### src/rtl/spi_arbiter_if.sv
// spi_arbiter_if: requester-side and SPI_mstr16-side signals of the two-port SPI arbiter
interface spi_arbiter_if;
  logic req0, req1, lock0, lock1;
  logic [15:0] cmd0, cmd1;
  logic gnt0, gnt1, done0, done1;
  logic [15:0] rd_data;
  logic spi_wrt;
  logic [15:0] spi_cmd;
  logic spi_done;
  logic [15:0] spi_rd_data;
  logic timeout_err;
  modport slave (
    input req0, req1, lock0, lock1, cmd0, cmd1, spi_done, spi_rd_data,
    output gnt0, gnt1, done0, done1, rd_data, spi_wrt, spi_cmd, timeout_err
  );
  modport master (
    output req0, req1, lock0, lock1, cmd0, cmd1, spi_done, spi_rd_data,
    input gnt0, gnt1, done0, done1, rd_data, spi_wrt, spi_cmd, timeout_err
  );
endinterface

### src/rtl/spi_arbiter.sv
// spi_arbiter: round-robin sharing of one SPI_mstr16 between two ports, with burst lock,
// idle gap between transactions, burst cap and done-timeout watchdog
module spi_arbiter #(
  parameter int GAP_CYCLES     = 4,
  parameter int MAX_BURST      = 10,
  parameter int TIMEOUT_CYCLES = 16'hFFFF
) (
  input logic clk,
  input logic rst,
  spi_arbiter_if.slave bus
);
  localparam int GW = GAP_CYCLES > 0 ? $clog2(GAP_CYCLES + 1) : 1;
  localparam int BW = $clog2(MAX_BURST + 1);
  localparam logic [GW-1:0] GAP_LAST = GW'(GAP_CYCLES > 0 ? GAP_CYCLES - 1 : 0);
  localparam logic [BW-1:0] BURST_MAX = BW'(MAX_BURST);
  localparam logic [15:0] TMO_LAST = 16'(TIMEOUT_CYCLES - 1);
  typedef enum logic [1:0] {IDLE, BUSY, GAP} state_t;
  state_t state, state_n;
  logic owner, last, issue, issue_port, finish, keep, tmo_hit, gap_end;
  logic own_req, oth_req, own_lock, arb_w, held;
  logic [GW-1:0] gap_cnt;
  logic [BW-1:0] burst_cnt;
  logic [15:0] tmo;
  assign own_req  = owner ? bus.req1 : bus.req0;
  assign oth_req  = owner ? bus.req0 : bus.req1;
  assign own_lock = owner ? bus.lock1 : bus.lock0;
  assign arb_w    = (bus.req0 & bus.req1) ? ~last : bus.req1;
  assign held     = bus.gnt0 | bus.gnt1;
  assign tmo_hit  = tmo == TMO_LAST;
  assign finish   = state == BUSY & (bus.spi_done | tmo_hit);
  assign keep     = own_lock & own_req & ~(burst_cnt == BURST_MAX & oth_req);
  assign gap_end  = state == GAP & gap_cnt == GAP_LAST;
  always_comb begin
    state_n    = state;
    issue      = 1'b0;
    issue_port = owner;
    case (state)
      IDLE: if (bus.req0 | bus.req1) begin
        issue      = 1'b1;
        issue_port = arb_w;
        state_n    = BUSY;
      end
      BUSY: if (finish) begin
        issue   = GAP_CYCLES == 0 & keep;
        state_n = GAP_CYCLES != 0 ? GAP : (keep ? BUSY : IDLE);
      end
      GAP: if (gap_end) begin
        issue   = held & own_req;
        state_n = (held & own_req) ? BUSY : IDLE;
      end
      default: state_n = IDLE;
    endcase
  end
  always_ff @(posedge clk or posedge rst) begin
    if (rst) begin
      state           <= IDLE;
      owner           <= 1'b0;
      last            <= 1'b1;
      burst_cnt       <= '0;
      gap_cnt         <= '0;
      tmo             <= '0;
      bus.gnt0        <= 1'b0;
      bus.gnt1        <= 1'b0;
      bus.done0       <= 1'b0;
      bus.done1       <= 1'b0;
      bus.rd_data     <= '0;
      bus.spi_wrt     <= 1'b0;
      bus.spi_cmd     <= '0;
      bus.timeout_err <= 1'b0;
    end else begin
      state       <= state_n;
      bus.spi_wrt <= issue;
      bus.done0   <= finish & ~owner;
      bus.done1   <= finish & owner;
      tmo         <= (state == BUSY & ~finish) ? tmo + 16'd1 : 16'd0;
      gap_cnt     <= (state == GAP & ~gap_end) ? gap_cnt + GW'(1) : '0;
      if (finish) begin
        bus.rd_data     <= bus.spi_done ? bus.spi_rd_data : 16'hFFFF;
        bus.timeout_err <= bus.timeout_err | ~bus.spi_done;
      end
      if ((finish & ~keep) | (gap_end & ~issue)) begin
        bus.gnt0 <= 1'b0;
        bus.gnt1 <= 1'b0;
      end
      // a retained owner re-issues with the command word as it stands at gap end
      if (issue) begin
        bus.gnt0    <= ~issue_port;
        bus.gnt1    <= issue_port;
        owner       <= issue_port;
        bus.spi_cmd <= issue_port ? bus.cmd1 : bus.cmd0;
        burst_cnt   <= state == IDLE ? BW'(1) : (burst_cnt == BURST_MAX ? burst_cnt : burst_cnt + BW'(1));
        if (state == IDLE) last <= issue_port;
      end
    end
  end
endmodule
### src/flat_wrapper.sv
// flat-port wrapper written by rule: the top's interface ports become plain ports
module spi_arbiter_flat 
#(
  parameter int GAP_CYCLES     = 4,
  parameter int MAX_BURST      = 10,
  parameter int TIMEOUT_CYCLES = 16'hFFFF
)
  (clk, rst, bus_req0, bus_req1, bus_lock0, bus_lock1, bus_cmd0, bus_cmd1, bus_spi_done, bus_spi_rd_data, bus_gnt0, bus_gnt1, bus_done0, bus_done1, bus_rd_data, bus_spi_wrt, bus_spi_cmd, bus_timeout_err);
  spi_arbiter_if bus_i ();
  input logic clk;
  input logic rst;
  input wire logic [$bits(bus_i.req0)-1:0] bus_req0;
  input wire logic [$bits(bus_i.req1)-1:0] bus_req1;
  input wire logic [$bits(bus_i.lock0)-1:0] bus_lock0;
  input wire logic [$bits(bus_i.lock1)-1:0] bus_lock1;
  input wire logic [$bits(bus_i.cmd0)-1:0] bus_cmd0;
  input wire logic [$bits(bus_i.cmd1)-1:0] bus_cmd1;
  input wire logic [$bits(bus_i.spi_done)-1:0] bus_spi_done;
  input wire logic [$bits(bus_i.spi_rd_data)-1:0] bus_spi_rd_data;
  output wire logic [$bits(bus_i.gnt0)-1:0] bus_gnt0;
  output wire logic [$bits(bus_i.gnt1)-1:0] bus_gnt1;
  output wire logic [$bits(bus_i.done0)-1:0] bus_done0;
  output wire logic [$bits(bus_i.done1)-1:0] bus_done1;
  output wire logic [$bits(bus_i.rd_data)-1:0] bus_rd_data;
  output wire logic [$bits(bus_i.spi_wrt)-1:0] bus_spi_wrt;
  output wire logic [$bits(bus_i.spi_cmd)-1:0] bus_spi_cmd;
  output wire logic [$bits(bus_i.timeout_err)-1:0] bus_timeout_err;
  assign bus_i.req0 = bus_req0;
  assign bus_i.req1 = bus_req1;
  assign bus_i.lock0 = bus_lock0;
  assign bus_i.lock1 = bus_lock1;
  assign bus_i.cmd0 = bus_cmd0;
  assign bus_i.cmd1 = bus_cmd1;
  assign bus_i.spi_done = bus_spi_done;
  assign bus_i.spi_rd_data = bus_spi_rd_data;
  assign bus_gnt0 = bus_i.gnt0;
  assign bus_gnt1 = bus_i.gnt1;
  assign bus_done0 = bus_i.done0;
  assign bus_done1 = bus_i.done1;
  assign bus_rd_data = bus_i.rd_data;
  assign bus_spi_wrt = bus_i.spi_wrt;
  assign bus_spi_cmd = bus_i.spi_cmd;
  assign bus_timeout_err = bus_i.timeout_err;
  spi_arbiter #(.GAP_CYCLES(GAP_CYCLES), .MAX_BURST(MAX_BURST), .TIMEOUT_CYCLES(TIMEOUT_CYCLES)) u_core (.clk(clk), .rst(rst), .bus(bus_i));
endmodule
### config.mk
export PLATFORM = asap7
export DESIGN_NAME = spi_arbiter_flat
export DESIGN_NICKNAME = d
export VERILOG_FILES = /design/src/rtl/spi_arbiter_if.sv /design/src/rtl/spi_arbiter.sv /design/src/flat_wrapper.sv
export SDC_FILE = /design/constraint.sdc
export NUM_CORES = 1
export LEC_CHECK = 0
export BUFFER_PORTS_ARGS = -buffer_cell BUFx4_ASAP7_75t_R
export CAP_MARGIN = 20
export CORE_MARGIN = 1.5
export CORE_UTILIZATION = 55
export CORNER = BC
export CTS_CLUSTER_SIZE = 40
export DETAILED_ROUTE_END_ITERATION = 10
export PLACE_DENSITY_LB_ADDON = 0.12
export SYNTH_ARGS = -nofsm -noshare
export SYNTH_HDL_FRONTEND = slang
export SYNTH_SLANG_ARGS = --single-unit
### constraint.sdc
# times in ps, capacitances in fF
create_clock -name clk -period 535 [get_ports clk]
set_input_delay 80.25 -clock clk [delete_from_list [all_inputs] [get_ports clk]]
set_output_delay 80.25 -clock clk [all_outputs]
set_load 1 [all_outputs]
==> results of run 1 <==
## worst max-delay path by stage
| stage | cells after the start | to |
|---|---|---|
| after global placement | 6 | u_core.burst_cnt[2] |
| after CTS | 6 | u_core.burst_cnt[2] |
| after detailed placement | 6 | u_core.burst_cnt[2] |
| after floorplan | 1 | u_core.last |
| final | 6 | u_core.burst_cnt[2] |
| after global routing | 6 | u_core.burst_cnt[2] |
## logic make-up after synthesis
kind of cell	share of synthesized area, %
compound gates	16.10
other cells	0.09236
simple gates	19.92
flops	52.03
buf+inv	10.16
xor+xnor	1.693
## power by group
group          switching [W]  total [W]  leakage, nW  internal [W]
registers          0.0000476   0.000295         7.28      0.000247
clock network      0.0000628   0.000123         1.12     0.0000597
logic               0.000172   0.000387         21.0      0.000215
total               0.000283   0.000804         29.4      0.000521
## area by class of cell
cell class / count / area (µm²)
clock inverter: 1 / 0.08748
tie: 65 / 2.843
fill: 443 / 20.98
inverter: 70 / 3.091
multi-input combinational: 177 / 17.86
sequential: 65 / 24.64
clock buffer: 15 / 1.458
timing repair buffer: 92 / 9.390
tap: 66 / 1.925
## sequential cells by signal, summed over array words and instances, names as in the netlist
| signal | flops |
|---|---|
| u_core.state | 2 |
| u_core.last | 1 |
| u_core.bus.gnt1 | 1 |
| u_core.bus.spi_wrt | 1 |
| u_core.bus.done1 | 1 |
| u_core.bus.rd_data | 16 |
| u_core.gap_cnt | 3 |
| u_core.owner | 1 |
| u_core.bus.spi_cmd | 16 |
| u_core.bus.timeout_err | 1 |
| u_core.tmo | 16 |
| u_core.burst_cnt | 4 |
| u_core.bus.gnt0 | 1 |
| u_core.bus.done0 | 1 |
## cells in the mapped netlist, types with 2 or more instances
cell,number
INVx1,69
DFFASRHQNx1,65
AND2x2,39
AO21x1,33
AND3x1,17
AOI22x1,16
NAND2x1,13
BUFx2,11
OR4x1,8
OA21x2,7
NOR2x1,6
OR2x2,6
OR3x1,6
XOR2x2,4
AO32x1,3
AOI21x1,3
BUFx3,3
OAI21x1,3
AND4x1,2
BUFx12f,2
OR5x1,2
## worst max-delay path: cells and delay by family, from the launching register on
family | cells | cell delay (ps)
DFF | 1 | 63
buffers and inverters | 1 | 73
AOI/OAI and AO/OA | 4 | 110
and+or+nand+nor | 1 | 28
## metrics by stage
step / hold WS [ps] / area (µm²) / setup slack (ps) / total power (W) / util, %
after floorplan: 35.67 / 50.16 / 283.1 / 0.0005833 / -
after global placement: 36.83 / 59.75 / 226.6 / 0.0006835 / 72.62
after detailed placement: 38.36 / 59.75 / 224.6 / 0.0006902 / 72.62
after CTS: 38.37 / 61.29 / 241.4 / 0.0008101 / 74.50
after global routing: 39.75 / 61.29 / 231.5 / 0.0008357 / 74.50
final: 38.31 / 61.29 / 243.3 / 0.0008043 / 74.50
## per-layer routing
metal	vias up	GRT usage (%)	part of all wire (%)
M1	1289	-	-
M2	1832	17.01	35
M3	250	14.90	47
M4	63	2.989	11
M5	0	3.214	6.3
M6	0	0	0
M7	-	0	0
==> flow_metrics.tcl, run 1 <==
set metrics [dict create \
    status "complete, no violations" \
    path_cells "AND2x2 > OA21x2 > AOI21x1 > INVx1 > AO21x1 > AOI21x1" \
    r2r-end "u_core.burst_cnt[2]" \
    setup_viol 0 \
    cts_buffers 9 \
    worstMarginPinSlew_ps 219.3 \
    holdBufCountCts 0 \
    final_cell_mix "BUFx4 (92), INVx1 (68), DFFASRHQNx1 (65), TIEHIx1 (65), AND2x2 (39)" \
    cts.clk_slew.worst_paths_ps 23 \
    critPathRequiredTime_ps 567 \
    grt_max_degree 66 \
    drc 0 \
    crit_start "u_core.state[1]" \
    root_buffer "BUFx2" \
    route.m4.wl_um 107 \
    core_area_um2 82.27 \
    num_rows 33 \
    clock_sinks 65 \
    reg2regPathDepth 6 \
    fin_crit_sh_pct 54.52 \
    via_count 3434 \
    synth_cells 330 \
    cts_resized 0 \
    critPathSlowestCell "INVx1" \
    crit_top_cell "AOI21x1" \
    die_y_um 12.28 \
    drive_above_1_share_pct 35.05 \
    cts-htree-levels 3 \
    layout_min_cycle_time_ps 291.7 \
    power_density_nw_per_um2 13120 \
    r2r-start "u_core.state[1]" \
    ir_worst_vdd_uv 4047 \
    cpPeakStageDelay_ps 73 \
    drt-total-wl_um 939 \
    layout_commonest_cell "BUFx4" \
    fp.dieW_um 12.28 \
    via_per_inst 6.232 \
    clk_latency_ps 45 \
    synth_warnings 1 \
    seq_area_frac_synth_pct 52.03 \
    wl_per_cell_um 1.704 \
    hold_path_end "u_core.bus.rd_data[6]" \
    maxSlewHeadroom_pct 31.48 \
    gp_congestion 0.5297 \
    grt_remaining_overflow 0 \
    rrSetupSlack_ps 243 \
    setup_tns_ps 0 \
    finalClockSkew_ps 4.073 \
    num-nets-final 535 \
    grt_pass1_wl_um 1535 \
    synth_ff_type "DFFASRHQNx1" \
    avgSynthCellArea_um2 0.1435 \
    firstDrtPassIters 3 \
    rsz0062_at_grt "no" \
    max_freq_mhz 3429 \
    slew_violations 0 \
    diodes 0 \
    port_buffers 92 \
    grt_pass1_vias 3310 \
    finalNonFillerCells 551 \
    synth_top_cell_area_share_pct 52.03 \
    critPathLaunchType "flop" \
    initial_core_util_pct 57.56 \
    io_pins 93 \
    syn_area_um2 47.36 \
    area_delta_synth_final_pct 29.43 \
    worstHoldPathCells 1 \
    cp-end-kind "flop" \
    hp-start "u_core.bus.rd_data[6]" \
    synth_largest_area_cell "DFFASRHQNx1" \
    tritoncts "built" \
    dieArea_um2 150.8 \
    hold_violations 0 \
    ant_nets 0 \
    hpwl_um 712.5 \
    synthTopCellsByArea "DFFASRHQNx1 (52%), AND2x2 (7.2%), INVx1 (6.4%)" \
    critPathMaxFanout 24 \
    ys_ff_latch 65 \
    power_leakage_nw 29.39 \
    clockBufferDepth 2 \
    postCtsSetupRepairBufs 0 \
    synthArstFlopShare_pct 100.0 \
    cp.arrival_ps 324 \
    synthDistinctLibCells 33 \
    drt-initial-drc-count 80 \
    wl_m2_um 329 \
    placed_cells 535 \
    hold_path.class "flop to flop" \
    crit_type "flop to flop" \
    grt_usage_pct 7.741 \
    wl_m3_um 442 \
    drv_cap 0 \
]
(Power assumes the default switching activity.)
==> run 2, diff against run 1 <==
- CORE_UTILIZATION: 55 -> 49
- clock period: 535 -> 260 ps (I/O delays scaled with it)
==> flow_metrics.tcl, run 2 (synthesis results as in run 1) <==
set metrics [dict create \
    cp-end-kind "flop" \
    clock_sinks 65 \
    grt_usage_pct 6.921 \
    io_pins 93 \
    n_fill_cell 555 \
    grt_max_degree 40 \
    p_sw_share_pct 34.50 \
    rrSetupSlack_ps 15 \
    critPathRequiredTime_ps 289 \
    cts-htree-levels 3 \
    clockBufferDepth 2 \
    via_per_inst 5.948 \
    area_delta_synth_final_pct 30.85 \
    cp.arrival_ps 275 \
    crit_start "u_core.tmo[4]" \
    drive_above_1_share_pct 35.58 \
    worstMarginPinSlew_ps 128.5 \
    diodes 0 \
    setup_viol 0 \
    drc 0 \
    via_count 3325 \
    critPathMaxFanout 20 \
    dieArea_um2 164.6 \
    drv_cap 0 \
    multi_input_area_um2 17.86 \
    fin_crit_sh_pct 94.38 \
    status "complete, no violations" \
    reg.largest.list "u_core.bus.rd_data (16), u_core.bus.spi_cmd (16), u_core.tmo (16)" \
    endpoint "u_core.bus.rd_data[1]" \
    port_buffers 92 \
    wl_m2_um 347 \
    tritoncts "built" \
    clk_latency_ps 45 \
    seqPwrFrac_pct 36.1 \
    grt_pass1_wl_um 1493 \
    r2r-start "u_core.tmo[4]" \
    hold_path.class "input port to flop" \
    regArea_um2 24.64 \
    ir_worst_vdd_uv 7822 \
    max_freq_mhz 4075 \
    ant_nets 0 \
    initial_core_util_pct 51.27 \
    wl_m3_um 407 \
    die_y_um 12.83 \
    maxSlewHeadroom_pct 59.85 \
    layout_min_cycle_time_ps 245.4 \
    clkPwrFrac_pct 15.9 \
    worstHoldPathCells 3 \
    final_cell_mix "BUFx4 (92), INVx1 (68), DFFASRHQNx1 (65), TIEHIx1 (65), AND2x2 (39)" \
    route.m4.wl_um 94 \
    num-nets-final 540 \
    layout_commonest_cell "BUFx4" \
    crit_type "flop to flop" \
    hold_violations 0 \
    root_buffer "BUFx2" \
    reg2regPathDepth 5 \
    hpwl_um 701.4 \
    cts.clk_slew.worst_paths_ps 24 \
    fp.dieW_um 12.83 \
    drt-initial-drc-count 100 \
    wl_per_cell_um 1.621 \
    rsz0062_at_grt "no" \
    cts_buffers 9 \
    drt-total-wl_um 906 \
    postLayoutCoreUtil_pct 67.09 \
    finalClockSkew_ps 4.210 \
    num_rows 35 \
    power_density_nw_per_um2 27010 \
    dpl-instance-area_um2 60.27 \
    grt_remaining_overflow 0 \
    core_area_um2 92.36 \
    combPwrFrac_pct 47.9 \
    firstDrtPassIters 3 \
    slew_violations 0 \
    gp_congestion 0.5450 \
    setup_tns_ps 0 \
    grt_pass1_vias 3216 \
    power.net_switching_w 0.0005773 \
    r2r-end "u_core.bus.rd_data[1]" \
    power_leakage_nw 29.91 \
    fin_area_um2 61.97 \
    critPathLaunchType "flop" \
    p_int_w 0.001096 \
]
## run 2: cell count changes in the layout (fill, tap and decap cells not counted)
cell / delta
BUFx12: +1
BUFx2: -1
BUFx3: +3
BUFx6f: +1
INVx3: +1
INVx4: -1
## run 2: worst min path at each step
stage	from	to	slack, ps
after floorplan	bus_spi_done	u_core.bus.timeout_err	34
after global placement	u_core.bus.timeout_err	u_core.bus.timeout_err	37
after detailed placement	u_core.bus.rd_data[0]	u_core.bus.rd_data[0]	38
after CTS	bus_spi_done	u_core.bus.timeout_err	2
after global routing	bus_spi_rd_data[10]	u_core.bus.rd_data[10]	5
final	bus_spi_rd_data[12]	u_core.bus.rd_data[12]	9
## run 2: area by class of cell
type	count	area share, %
timing repair buffer	97	15.93
tie	65	4.588
clock inverter	1	0.1176
sequential	65	39.76
inverter	70	4.988
clock buffer	14	2.494
tap	70	3.294
multi-input combinational	177	28.82
## run 2: what timing repair did
action	in CTS	in global routing
hold buffers	0	1
gates resized for setup	0	0
setup buffers	0	0
endpoints found under the setup margin	0	0
endpoints found under the hold margin	0	1
## run 2: worst max-delay path, cell delays in order, from the launching register on
cell	delay (ps)
DFFASRHQNx1	55
OR4x1	39
OR5x1	36
OA21x2	20
OR2x2	48
AOI22x1	21
## run 2: power groups by stage
stage          clock network (W)  registers [W]  logic (W)
2_1_floorplan                  0       0.000595   0.000605
3_3_place_gp                   0       0.000614   0.000800
3_5_place_dp                   0       0.000616   0.000810
4_1_cts                 0.000270       0.000605   0.000812
5_1_grt                 0.000282       0.000612   0.000849
6_report                0.000266       0.000605   0.000802
## run 2: per-stage QoR
step	hold slack [ps]	total power, W	instances	setup slack, ps
6_report	8.840	0.001674	559	14.60
4_1_cts	1.749	0.001687	558	17.80
3_5_place_dp	38.33	0.001426	543	22.91
3_3_place_gp	37.17	0.001414	543	26.40
2_1_floorplan	34.30	0.001200	394	49.34
5_1_grt	4.904	0.001743	559	8.826
## run 2: layer usage
layer  vias to the layer above  GRT usage (%)  share of wire [%]
M1                        1298              -                  -
M2                        1775          15.27                 38
M3                         190          12.75                 45
M4                          62          3.168                 10
M5                           0          3.008                6.3
M6                           0              0                  0
M7                           -              0                  0
